**src/rtl/irq_ctrl_if.sv**
```systemverilog
// Bridge-side register bus for the interrupt controller: word address,
// write strobe, write data and combinational read data.
interface irq_ctrl_if;
   logic [29:0] Addr;
   logic        WE;
   logic [31:0] Din;
   logic [31:0] Dout;

   modport master (output Addr, output WE, output Din, input Dout);
   modport slave  (input Addr, input WE, input Din, output Dout);
endinterface

```
**src/rtl/irq_ctrl.sv**
```systemverilog
// Memory-mapped interrupt controller: latches edge/level requests, masks them,
// gates with a global enable and reports the lowest-index pending source.
module irq_ctrl #(
   parameter int N   = 6,
   parameter int IDW = 3
) (
   input  logic           clk,
   input  logic           reset,
   irq_ctrl_if.slave      bus,
   input  logic [N-1:0]   irq_in,
   output logic [N-1:0]   hw_int,
   output logic           IRQ
);

   localparam logic [2:0] A_PEND = 3'd0, A_MASK = 3'd1, A_MODE = 3'd2,
                          A_CTRL = 3'd3, A_CLAIM = 3'd4;

   logic [N-1:0]   pending_q, pending_d;
   logic [N-1:0]   mask_q, mask_d;
   logic [N-1:0]   mode_q, mode_d;
   logic           gie_q, gie_d;
   logic [N-1:0]   irq_q, irq_d;

   logic [2:0]     addr;
   logic [N-1:0]   rise, clr, pm;
   logic           valid;
   logic [IDW-1:0] id;
   logic           unused_bits;

   assign addr        = bus.Addr[2:0];
   assign unused_bits = ^{bus.Addr[29:3], bus.Din};

   always_comb begin
      clr       = '0;
      mask_d    = mask_q;
      mode_d    = mode_q;
      gie_d     = gie_q;
      irq_d     = irq_in;
      rise      = irq_in & ~irq_q;

      if (bus.WE) begin
         case (addr)
            A_PEND: clr = bus.Din[N-1:0];
            A_MASK: mask_d = bus.Din[N-1:0];
            A_MODE: mode_d = bus.Din[N-1:0];
            A_CTRL: gie_d = bus.Din[0];
            A_CLAIM: begin
               // ids >= N match no bit and are dropped here
               for (int i = 0; i < N; i++)
                  if (bus.Din[IDW-1:0] == i[IDW-1:0]) clr[i] = 1'b1;
            end
            default: ;
         endcase
      end

      // edge bits: a fresh rising edge beats a same-cycle clear; level bits track the line
      pending_d = (mode_q & ((pending_q & ~clr) | rise)) | (~mode_q & irq_in);
   end

   always_comb begin
      pm    = pending_q & mask_q;
      valid = |pm;
      id    = '0;
      for (int i = N - 1; i >= 0; i--)
         if (pm[i]) id = i[IDW-1:0];
   end

   always_comb begin
      bus.Dout = '0;
      case (addr)
         A_PEND:  bus.Dout[N-1:0] = pending_q;
         A_MASK:  bus.Dout[N-1:0] = mask_q;
         A_MODE:  bus.Dout[N-1:0] = mode_q;
         A_CTRL:  bus.Dout[0]     = gie_q;
         A_CLAIM: begin
            bus.Dout[31]      = valid;
            bus.Dout[IDW-1:0] = id;
         end
         default: ;
      endcase
   end

   assign hw_int = pending_q & mask_q & {N{gie_q}};
   assign IRQ    = |hw_int;

   always_ff @(posedge clk) begin
      if (reset) begin
         pending_q <= '0;
         mask_q    <= '0;
         mode_q    <= '0;
         gie_q     <= 1'b0;
         irq_q     <= '0;
      end else begin
         pending_q <= pending_d;
         mask_q    <= mask_d;
         mode_q    <= mode_d;
         gie_q     <= gie_d;
         irq_q     <= irq_d;
      end
   end

endmodule

```
**src/flat_wrapper.sv**
```systemverilog
// flat-port wrapper written by rule: the top's interface ports become plain ports
module irq_ctrl_flat 
#(
   parameter int N   = 6,
   parameter int IDW = 3
)
  (clk, reset, irq_in, hw_int, IRQ, bus_Addr, bus_WE, bus_Din, bus_Dout);
  irq_ctrl_if bus_i ();
  input  logic clk;
  input  logic reset;
  input  logic [N-1:0] irq_in;
  output logic [N-1:0] hw_int;
  output logic IRQ;
  input wire logic [$bits(bus_i.Addr)-1:0] bus_Addr;
  input wire logic [$bits(bus_i.WE)-1:0] bus_WE;
  input wire logic [$bits(bus_i.Din)-1:0] bus_Din;
  output wire logic [$bits(bus_i.Dout)-1:0] bus_Dout;
  assign bus_i.Addr = bus_Addr;
  assign bus_i.WE = bus_WE;
  assign bus_i.Din = bus_Din;
  assign bus_Dout = bus_i.Dout;
  irq_ctrl #(.N(N), .IDW(IDW)) u_core (.clk(clk), .reset(reset), .bus(bus_i), .irq_in(irq_in), .hw_int(hw_int), .IRQ(IRQ));
endmodule
```
**config.mk**
```make
export PLATFORM = asap7
export DESIGN_NAME = irq_ctrl_flat
export DESIGN_NICKNAME = d
export VERILOG_FILES = /design/src/rtl/irq_ctrl_if.sv /design/src/rtl/irq_ctrl.sv /design/src/flat_wrapper.sv
export SDC_FILE = /design/constraint.sdc
export NUM_CORES = 1
export LEC_CHECK = 0
export BUFFER_PORTS_ARGS = -buffer_cell BUFx2_ASAP7_75t_R
export CORE_MARGIN = 2
export CORE_UTILIZATION = 37
export CORNER = BC
export CTS_CLUSTER_SIZE = 25
export DETAILED_ROUTE_END_ITERATION = 10
export PLACE_DENSITY_LB_ADDON = 0.05
export SLEW_MARGIN = 10
export SYNTH_ARGS = -nofsm -noshare
export SYNTH_HDL_FRONTEND = slang
export SYNTH_SLANG_ARGS = --single-unit
```
**constraint.sdc**
```tcl
# times in ps, capacitances in fF
create_clock -name clk -period 300 [get_ports clk]
set_clock_uncertainty 15 [all_clocks]
set_input_delay 45 -clock clk [delete_from_list [all_inputs] [get_ports clk]]
set_output_delay 45 -clock clk [all_outputs]
set_load 3 [all_outputs]
```
### Word-level counts from Yosys, hierarchy flattened

Cells that the tools add are included.

* register bits: 25
* input port bits: 71

* equal/unequal tests: 9
* reduce and logical (&&, ||, !) cells: 7
* muxes and demuxes: 18
* bitwise gates (word level): 11

Operators with widths (number)
* $and A6 B6 Y6: 6
* $mux W3: 6
* $not A6 Y6: 3
* $eq A3 B2 Y1 const B: 4
* $or A6 B6 Y6: 2
* $pmux W6 S2: 1
* $reduce_or A6 Y1: 2
* $eq A3 B3 Y1 const B: 3
* $pmux W3 S3: 1
* $pmux W2 S4: 1
* $mux W1: 7
* $eq A3 B1 Y1 const B: 2
* $logic_not A3 Y1: 2
* $mux W6: 1
* $reduce_and A2 Y1: 3
* $pmux W1 S5: 1

### Logic depth before layout (Yosys ltp)

Gate-level depths: netlist of the first run.

* depth in word-level cells: 9
* gate-level depth with buffers: 6
* mapped depth without buffers: 4

### Worst setup path after synthesis of the first run

OpenSTA, ideal clock, no wires.

* kind: in2out
* start: input port bus_Addr[0]
* end: output port bus_Dout[0]
* cell stages on the path: 5
* path slack: 109.4 ps
* arrival: 130.6 ps
* cells stage by stage: BUFx6f -> INVx2 -> OA211x2 -> OA21x2 -> AO21x1

* longest elaborated chain between the ends: 2

RTL lines
* from (decl): line flat_wrapper.sv:14 `input wire logic [$bits(bus_i.Addr)-1:0] bus_Addr;`
* $eq A3 B3 Y1 (tied with other cells): line irq_ctrl.sv:70 `case (addr)`
* $pmux W1 S5 *: line irq_ctrl.sv:70
* to (decl): line flat_wrapper.sv:17 `output wire logic [$bits(bus_i.Dout)-1:0] bus_Dout;`

Every way passes the cells marked *; elsewhere a longest branch is shown, timed or not.

### Worst setup path in the final report of the first run

* start: register u_core.gie_q
* end: output port bus_Dout[0]

* longest elaborated chain between the ends: 1

RTL lines
* from (decl): line irq_ctrl.sv:21 `logic gie_q, gie_d;`
* from (signal assigned): line irq_ctrl.sv:97 `gie_q <= gie_d;`
* $pmux W1 S5: line irq_ctrl.sv:70

Every way passes these cells.

==> summary.txt, run 1 <==
Status
  – Outcome: finished clean

Synthesis
  – Yosys top cell area share: 32.1%
  – Gate Count Post-Synth: 196
  – Sequential area share after synthesis: 32.1%
  – Ys flop type: DFFHQNx1
  – Async set-reset flop share out of synthesis: 0%
  – Synth area leader: DFFHQNx1
  – Synth Register Bits: 25
  – Top cells by area, synth: DFFHQNx1, BUFx2, NAND2x1
  – Syn. warnings: 1
  – Synthesized area: 22.7 um^2
  – Syn avg cell area: 0.116 um^2
  – Unique masters post-synth: 28

Floorplan
  – Die Wd: 11.8 um
  – # IOs: 110
  – DIE HEIGHT: 11.8 um
  – Cell Rows: 28
  – Core ar.: 58.8 um^2
  – Die area: 140 um^2
  – Starting Density: 38.6%

Worst setup path
  – Crit. End Element: output port
  – CP Data Required Time: 240 ps
  – WP data arrival: 195 ps
  – CP peak stage delay: 71 ps
  – CP max FO: 9
  – Cell Chain, Critical Path: NAND2x1 -> OA211x2 -> OA21x2 -> AO21x1 -> BUFx2
  – CP startpoint kind: flip-flop
  – Max stage delay cell, worst path: DFFHQNx1
  – Setup CP Type: reg2out

Power
  – Power Dens Cells: 11400 nW/um^2
  – P_leak: 0.0150 uW
  – Worst VDD drop: 0.00313 V

STA
  – Post-route minimum period: 255 ps
  – Final Cycle Share: 85.1%
  – Fmax: 3920 MHz
  – Worst slew pin tran: 94.7 ps
  – Hold_ws: 1.52 ps
  – Setup_tns: 0 ps
  – Final setup vio count: 0
  – Max Slew Vio Count: 0
  – Max_slew headroom: 70.4%
  – RSZ-0062 raised after global routing: no
  – Final Hold Fails: 0

Route
  – Via-to-Cell Ratio: 6.05
  – Final WL: 529 um
  – WL per Instance: 1.90 um
  – DR pass1 iterations: 2
  – Detail Route Antenna Nets: 0
  – DR iter-0 viols: 16
  – Detailed-route via count: 1683
  – Number of remaining DRC errors: 0

Clock tree
  – TritonCTS clock tree: done
  – Clock sink total: 25
  – Clock H-tree levels: 1
  – Worst-path clk slew: 34 ps
  – Max Buffers Root-to-Sink: 2
  – Worst skew pair latency: 39 ps
  – Setup Fix Bufs, Post-CTS: 0
  – Inserted Clock Buffers: 3
  – Clk root buf: BUFx2

Placed design
  – Final GP Congestion: 0.532
  – IO buf count: 31
  – Hpwl dp: 442 um

Global route
  – Total gr overflow: 0
  – Largest net degree at the start of global routing: 22
  – Vias in the first global route: 1609
  – Overall Global Routing Usage: 4.55%
  – First-pass GRT wire length: 827 um

Job
  – Max_cap viols: 0

Final layout
  – Area grow syn2layout: 13.0%
  – Most frequent cells in the layout: BUFx2, TIELOx1, DFFHQNx1
  – Most common cell after layout, fill and taps aside: BUFx2
  – Share of cells above drive strength 1: 37.8%
  – Post-layout util: 43.7%
  – FILL cells: 344
  – Number of diodes: 0
  – Nets: 294

Min path
  – Hold WC Path Type: in2reg
==> per-stage QoR <==
stage	setup WS [ps]	cells	area, um^2	total power (uW)
after floorplan	109	220	23.8	192
after global placement	65.0	273	24.9	195
after detailed placement	64.5	273	24.9	195
after CTS	44.3	277	25.6	292
after global routing	39.1	278	25.7	299
final	44.8	278	25.7	293
==> cells in the mapped netlist, types with 3 or more instances <==
library cell	count
OAI22x1	5
OA21x2	4
AO21x1	13
NAND2x1	22
OR4x1	5
OA211x2	15
BUFx2	29
OR2x2	8
DFFHQNx1	25
BUFx6f	3
NOR2x1	9
AND3x1	3
INVx1	15
OR3x1	4
AND2x2	16
AO32x1	4
==> area by class of cell <==
class	count	area (um^2)	share of cell area, %
multi-input combinational	119	11.9	46.2
tie	25	1.09	4.26
sequential	25	7.29	28.4
tap	56	1.63	6.36
inverter	17	0.787	3.07
timing repair buffer	32	2.33	9.09
clock buffer	4	0.656	2.56
==> flip-flops by register name, summed over array words and instances (netlist names) <==
| name | flops |
|---|---|
| u_core.irq_q | 6 |
| u_core.gie_q | 1 |
| u_core.mask_q | 6 |
| u_core.pending_q | 6 |
| u_core.mode_q | 6 |
==> metal layers <==
layer	GRT usage, %	wire (um)	vias up
M7	0	0	-
M6	0	0	0
M5	1.54	27	0
M4	1.62	55	25
M3	8.12	220	99
M2	10.9	226	888
M1	-	-	671
==> timing repair <==
action / 4_1_cts / 5_1_grt
resized for setup: 0 / 0
hold buffers: 0 / 1
endpoints found under the setup margin: 0 / 0
hold endpoints to repair: 0 / 1
==> report_power, final <==
part | switching (uW) | total [uW] | leakage, uW | internal [uW]
clock | 42.9 | 101 | 0.000587 | 58.3
combinational | 32.0 | 54.7 | 0.0104 | 22.6
sequential | 6.04 | 137 | 0.00405 | 131
total | 81.0 | 293 | 0.0150 | 212
==> critical path: cells and delay by family, from the launching register on <==
kind                   cells  cell delay, ps
DFF                        1              71
AOI/OAI and AO/OA          3              59
buffers and inverters      1              16
and+or+nand+nor            1               9
==> logic make-up (layout without fill, tap and decap cells) <==
family,Yosys count,in the layout,share of synthesized area [%]
DFF,25,25,32.1
and+or+nand+nor,72,72,28.8
AOI/OAI and AO/OA,47,47,23.5
buffers and inverters,51,53,15.5
other,1,25,0.193
==> path summary, 6_finish.rpt <==
path / slack (ps) / endpoint / cells after the start / from
worst max-delay path: 45 / bus_Dout[0] / 5 / u_core.gie_q
worst max register to register: 168 / u_core.gie_q / 2 / u_core.gie_q
worst min-delay path: 2 / u_core.irq_q[5] / 2 / irq_in[5]
worst min register to register: 25 / u_core.pending_q[3] / 2 / u_core.irq_q[3]
(Power assumes the default switching activity.)
==> inputs of run 2 (changes only) <==
- clock period: 300 -> 250 ps (I/O delays scaled with it)
==> run 2 against run 1 <==
  * Register-to-register slack lost 39 ps
  * Worst hold slack better by 3.2 ps
  * Wire length is 1.5% higher
  * Critical endpoint is now bus_Dout[31]
  * Largest cell class unchanged
==> summary.txt, run 2 (synthesis gave the netlist of run 1 again) <==
Route
  – Detailed-route via count: 1701 (was 1683)
  – M4 routed WL: 51 um (was 55 um)
  – DR iter-0 viols: 46 (was 16)
  – Detail Route Antenna Nets: 0 (unchanged)
  – WL per Instance: 1.89 um (was 1.90 um)
  – DR pass1 iterations: 2 (unchanged)
  – Final WL: 537 um (was 529 um)
  – Via-to-Cell Ratio: 5.99 (was 6.05)
  – Routed wl M3: 226 um (was 220 um)
  – Number of remaining DRC errors: 0 (unchanged)
  – Wl on M2: 233 um (was 226 um)

Placed design
  – DP Cell Count: 274 (was 273)
  – IO buf count: 31 (unchanged)
  – Placed Area: 25.0 um^2 (was 24.9 um^2)
  – Hpwl dp: 444 um (was 442 um)
  – Final GP Congestion: 0.532 (about the same)

Final layout
  – Area grow syn2layout: 15.0% (was 13.0%)
  – Number of diodes: 0 (unchanged)
  – Nets: 300 (was 294)
  – Most common cell after layout, fill and taps aside: BUFx2 (unchanged)
  – Share of cells above drive strength 1: 39.5% (was 37.8%)
  – Non-filler cells, final: 284 (was 278)
  – Final Cell Area: 26.1 um^2 (was 25.7 um^2)
  – Most frequent cells in the layout: BUFx2, TIELOx1, DFFHQNx1 (unchanged)

Clock tree
  – Cts hold-fix bufs: 6 (was 0)
  – Clock sink total: 25 (unchanged)
  – Clk root buf: BUFx2 (unchanged)
  – TritonCTS clock tree: done (unchanged)
  – Setup Fix Bufs, Post-CTS: 0 (unchanged)
  – Clock H-tree levels: 1 (unchanged)
  – Worst skew pair latency: 38 ps (was 39 ps)
  – Post-CTS sizing: 0 (unchanged)
  – Max Buffers Root-to-Sink: 2 (unchanged)
  – Inserted Clock Buffers: 3 (unchanged)
  – Worst-path clk slew: 35 ps (was 34 ps)

Global route
  – Overall Global Routing Usage: 4.63% (was 4.55%)
  – Vias in the first global route: 1632 (was 1609)
  – Largest net degree at the start of global routing: 22 (unchanged)
  – First-pass GRT wire length: 845 um (was 827 um)
  – Total gr overflow: 0 (unchanged)

STA
  – Final Cycle Share: 95.7%
  – Setup_tns: 0 ps (unchanged)
  – Fmax: 4180 MHz
  – Max_slew headroom: 69.4% (was 70.4%)
  – Post-route minimum period: 239 ps
  – Final setup vio count: 0 (unchanged)
  – RSZ-0062 raised after global routing: no (unchanged)
  – Max Slew Vio Count: 0 (unchanged)
  – Final Hold Fails: 0 (unchanged)
  – Worst slew pin tran: 98.0 ps (was 94.7 ps)

Min path
  – Hold WC Path Type: in2reg (unchanged)
  – Worst Min Path Start: bus_Din[3] (was irq_in[5])

Worst setup path
  – R2r startpoint: u_core.gie_q (unchanged)
  – WP data arrival: 187 ps (was 195 ps)
  – Crit. End Element: output port (unchanged)
  – Setup CP Type: reg2out (unchanged)
  – CP max FO: 4 (was 9)
  – CP Data Required Time: 198 ps (was 240 ps)
  – CP startpoint kind: flip-flop (unchanged)
  – Crit. Startpoint: u_core.mask_q[1] (was u_core.gie_q)

Floorplan
  – Die area: 140 um^2 (unchanged)
  – Die Wd: 11.8 um (unchanged)
  – Cell Rows: 28 (unchanged)
  – Starting Density: 38.6% (unchanged)
  – DIE HEIGHT: 11.8 um (unchanged)
  – # IOs: 110 (unchanged)
  – Core ar.: 58.8 um^2 (unchanged)

Power
  – Total power: 351 uW (was 293 uW)
  – P_leak: 0.0154 uW (was 0.0150 uW)
  – Power Dens Cells: 13400 nW/um^2 (was 11400 nW/um^2)
  – Worst VDD drop: 0.00390 V (was 0.00313 V)

Job
  – Max_cap viols: 0 (unchanged)

Status
  – Outcome: finished clean (unchanged)
[run 2: cell types whose count changed in the layout (fill, tap and decap cells not counted), sizes merged]
cell,delta
BUF,+6
[run 2: worst paths after layout]
| kind | slack (ps) | to | cells past startpoint |
|---|---|---|---|
| worst min register to register | 26 | u_core.pending_q[3] | 2 |
| worst max-delay path | 11 | bus_Dout[31] | 5 |
| worst max register to register | 129 | u_core.gie_q | 3 |
| worst min-delay path | 5 | u_core.pending_q[3] | 3 |
[run 2: critical path, stage by stage, from the launching register on]
cell	delay, ps
DFFHQNx1	52
OA222x2	32
AND4x1	26
INVx1	7
AND3x1	12
BUFx2	16
[run 2: stage by stage]
| stage | setup WS, ps | util [%] | hold slack [ps] |
|---|---|---|---|
| floorplan | 69.1 | - | 22.6 |
| global placement | 29.4 | 42.6 | 23.8 |
| detailed placement | 29.0 | 42.6 | 24.1 |
| CTS | 11.3 | 44.4 | 3.73 |
| global route | 4.73 | 44.4 | 4.13 |
| finish | 10.8 | 44.4 | 4.73 |
[run 2: cell type report]
class / count / area (um^2)
fillers: 362 / 32.7
multi-input cells: 119 / 11.9
flip-flops and latches: 25 / 7.29
clock buffers: 4 / 0.656
well taps: 56 / 1.63
repair buffers: 38 / 2.78
tie cells: 25 / 1.09
inverters: 17 / 0.787
[run 2: layer usage]
metal | track usage (%) | share of wire (%) | vias to the layer above
M4 | 1.96 | 9.5 | 25
M2 | 10.7 | 43 | 911
M7 | 0 | 0 | -
M1 | - | - | 683
M3 | 8.53 | 42 | 82
M5 | 1.40 | 4.7 | 0
M6 | 0 | 0 | 0
[run 2: power breakdown]
part           switching (uW)  total (uW)  internal, uW
registers                6.57         163           157
logic                    39.8        68.5          28.7
clock network            49.4         119          69.8
total                    95.8         351           255
==> inputs of run 3 (changes only) <==
- REMOVE_ABC_BUFFERS: not set -> 1
- clock period: 250 -> 240 ps (I/O delays scaled with it)
==> run 3 against run 2 <==
  * Combinational power is 6.1% higher
  * Cell count increased by 1.4%
  * Wire length down 1.3%
  * Clock power down 40%
  * Global-route usage decreased by 0.12 points
  * Critical path depth did not move
  * Design area barely moved
  * Worst setup slack lost 4.5 ps
  * Register-to-register slack got worse by 10 ps
  * First-iteration DRC count is 48% higher
  * Flip-flop and latch count is the same
  * Die area stayed put
==> summary.txt, run 3 (synthesis gave the netlist of run 1 again) <==
Status
  – Outcome: finished clean (unchanged)

Final layout
  – Non-filler cells, final: 288 (was 284)
  – Area grow syn2layout: 14.9% (was 15.0%)
  – Share of cells above drive strength 1: 40.5% (was 39.5%)
  – Most frequent cells in the layout: BUFx2, TIELOx1, DFFHQNx1 (unchanged)
  – FILL cells: 339 (was 362)
  – Number of diodes: 0 (unchanged)
  – Most common cell after layout, fill and taps aside: BUFx2 (unchanged)
  – Nets: 304 (was 300)

Worst setup path
  – WP data arrival: 183 ps (was 187 ps)
  – CP startpoint kind: flip-flop (unchanged)
  – Kind of cell adding the most delay to the critical path: flip-flops (unchanged)
  – CP peak stage delay: 49 ps (was 52 ps)
  – Setup CP Type: reg2out (unchanged)
  – WP buf/inv: 1 (was 2)
  – Cell Chain, Critical Path: OR2x2 -> AND2x2 -> AO221x1 -> AO21x1 -> BUFx2 (was OA222x2 -> AND4x1 -> INVx1 -> AND3x1 -> BUFx2)
  – CP Data Required Time: 189 ps (was 198 ps)
  – Max stage delay cell, worst path: DFFHQNx1 (unchanged)
  – CP max FO: 4 (unchanged)
  – R2R setup slack: 119 ps (was 129 ps)
  – Crit. End Element: output port (unchanged)

Route
  – DR pass1 iterations: 3 (was 2)
  – Detail Route Antenna Nets: 0 (unchanged)
  – Detailed-route via count: 1714 (was 1701)
  – Via-to-Cell Ratio: 5.95 (was 5.99)
  – DR iter-0 viols: 68 (was 46)
  – Final WL: 530 um (was 537 um)
  – Number of remaining DRC errors: 0 (unchanged)
  – WL per Instance: 1.84 um (was 1.89 um)

Floorplan
  – Die Wd: 11.8 um (unchanged)
  – Starting Density: 38.6% (unchanged)
  – DIE HEIGHT: 11.8 um (unchanged)
  – Die area: 140 um^2 (unchanged)
  – Cell Rows: 28 (unchanged)
  – # IOs: 110 (unchanged)
  – Core ar.: 58.8 um^2 (unchanged)

STA
  – Post-route minimum period: 234 ps
  – Final Cycle Share: 97.3%
  – Hold_ws: 2.14 ps (was 4.73 ps)
  – Final setup vio count: 0 (unchanged)
  – Max Slew Vio Count: 0 (unchanged)
  – Setup_tns: 0 ps (unchanged)
  – RSZ-0062 raised after global routing: no (unchanged)
  – Max_slew headroom: 70.8% (was 69.4%)
  – Worst slew pin tran: 93.5 ps (was 98.0 ps)
  – Final Hold Fails: 0 (unchanged)
  – Fmax: 4280 MHz

Clock tree
  – Worst-path clk slew: 32 ps (was 35 ps)
  – Clock H-tree levels: 1 (unchanged)
  – Inserted Clock Buffers: 3 (unchanged)
  – Clk root buf: BUFx2 (unchanged)
  – Clock sink total: 25 (unchanged)
  – Post-CTS sizing: 0 (unchanged)
  – TritonCTS clock tree: done (unchanged)
  – Max Buffers Root-to-Sink: 2 (unchanged)
  – Worst skew pair latency: 38 ps (about the same)

Placed design
  – DP Cell Count: 274 (unchanged)
  – IO buf count: 31 (unchanged)
  – Hpwl dp: 424 um (was 444 um)
  – Final GP Congestion: 0.552 (was 0.532)

Job
  – Max_cap viols: 0 (unchanged)

Power
  – Power Dens Cells: 12000 nW/um^2 (was 13400 nW/um^2)
  – P_leak: 0.0155 uW (was 0.0154 uW)
  – Total power: 313 uW (was 351 uW)
  – Worst VDD drop: 0.00239 V (was 0.00390 V)

Global route
  – Overall Global Routing Usage: 4.51% (was 4.63%)
  – First-pass GRT wire length: 815 um (was 845 um)
  – Total gr overflow: 0 (unchanged)
  – Vias in the first global route: 1535 (was 1632)
  – Largest net degree at the start of global routing: 22 (unchanged)

Min path
  – Hold WC Path Type: in2reg (unchanged)
[run 3: report_power, final]
group / switching (uW) / leakage (uW) / internal (uW)
Clock: 48.6 / 0.000174 / 22.5
Sequential: 6.27 / 0.00405 / 163
Combinational: 41.8 / 0.0113 / 30.9
Total: 96.6 / 0.0155 / 217
[run 3: worst register-to-register path: cells and delay by family (launching register included)]
kind / cells / stage delay (ps)
AOI/OAI and AO/OA: 1 / 20
buffers and inverters: 2 / 31
DFF: 1 / 42
and+or+nand+nor: 1 / 8
[run 3: worst paths after layout]
| path | from | end | cells past startpoint |
|---|---|---|---|
| worst max register to register | u_core.mask_q[1] | u_core.mask_q[1] | 4 |
| worst max-delay path | u_core.mask_q[4] | bus_Dout[0] | 5 |
| worst min register to register | u_core.irq_q[3] | u_core.pending_q[3] | 2 |
| worst min-delay path | bus_Din[3] | u_core.pending_q[3] | 3 |
[run 3: cell type report]
class	instances	area, um^2	share of cell area [%]
Inverter	17	0.787	3.02
Tap cell	56	1.63	6.26
Tie cell	25	1.09	4.19
Timing Repair Buffer	42	3.13	12.0
Sequential cell	25	7.29	27.9
Multi-Input combinational cell	119	11.9	45.5
Clock buffer	4	0.292	1.12
[run 3: timing repair]
action | CTS | global route
setup buffers | 0 | 4
setup endpoints to repair | 0 | 1
hold buffers | 6 | 0
hold endpoints to repair | 6 | 0
[run 3: routing by layer]
metal	track usage [%]	vias up	wire [um]
M4	2.34	16	66
M3	6.91	114	197
M5	1.72	0	22
M2	11.4	893	244
M6	0	0	0
M7	0	-	0
M1	-	691	-
[run 3: per-stage QoR]
step	setup slack [ps]	cell area [um^2]	util, %
global placement	21.6	25.0	42.6
detailed placement	22.0	25.0	42.6
floorplan	56.0	21.0	-
global route	0.0485	26.1	44.4
CTS	4.51	25.7	43.8
finish	6.39	26.1	44.4
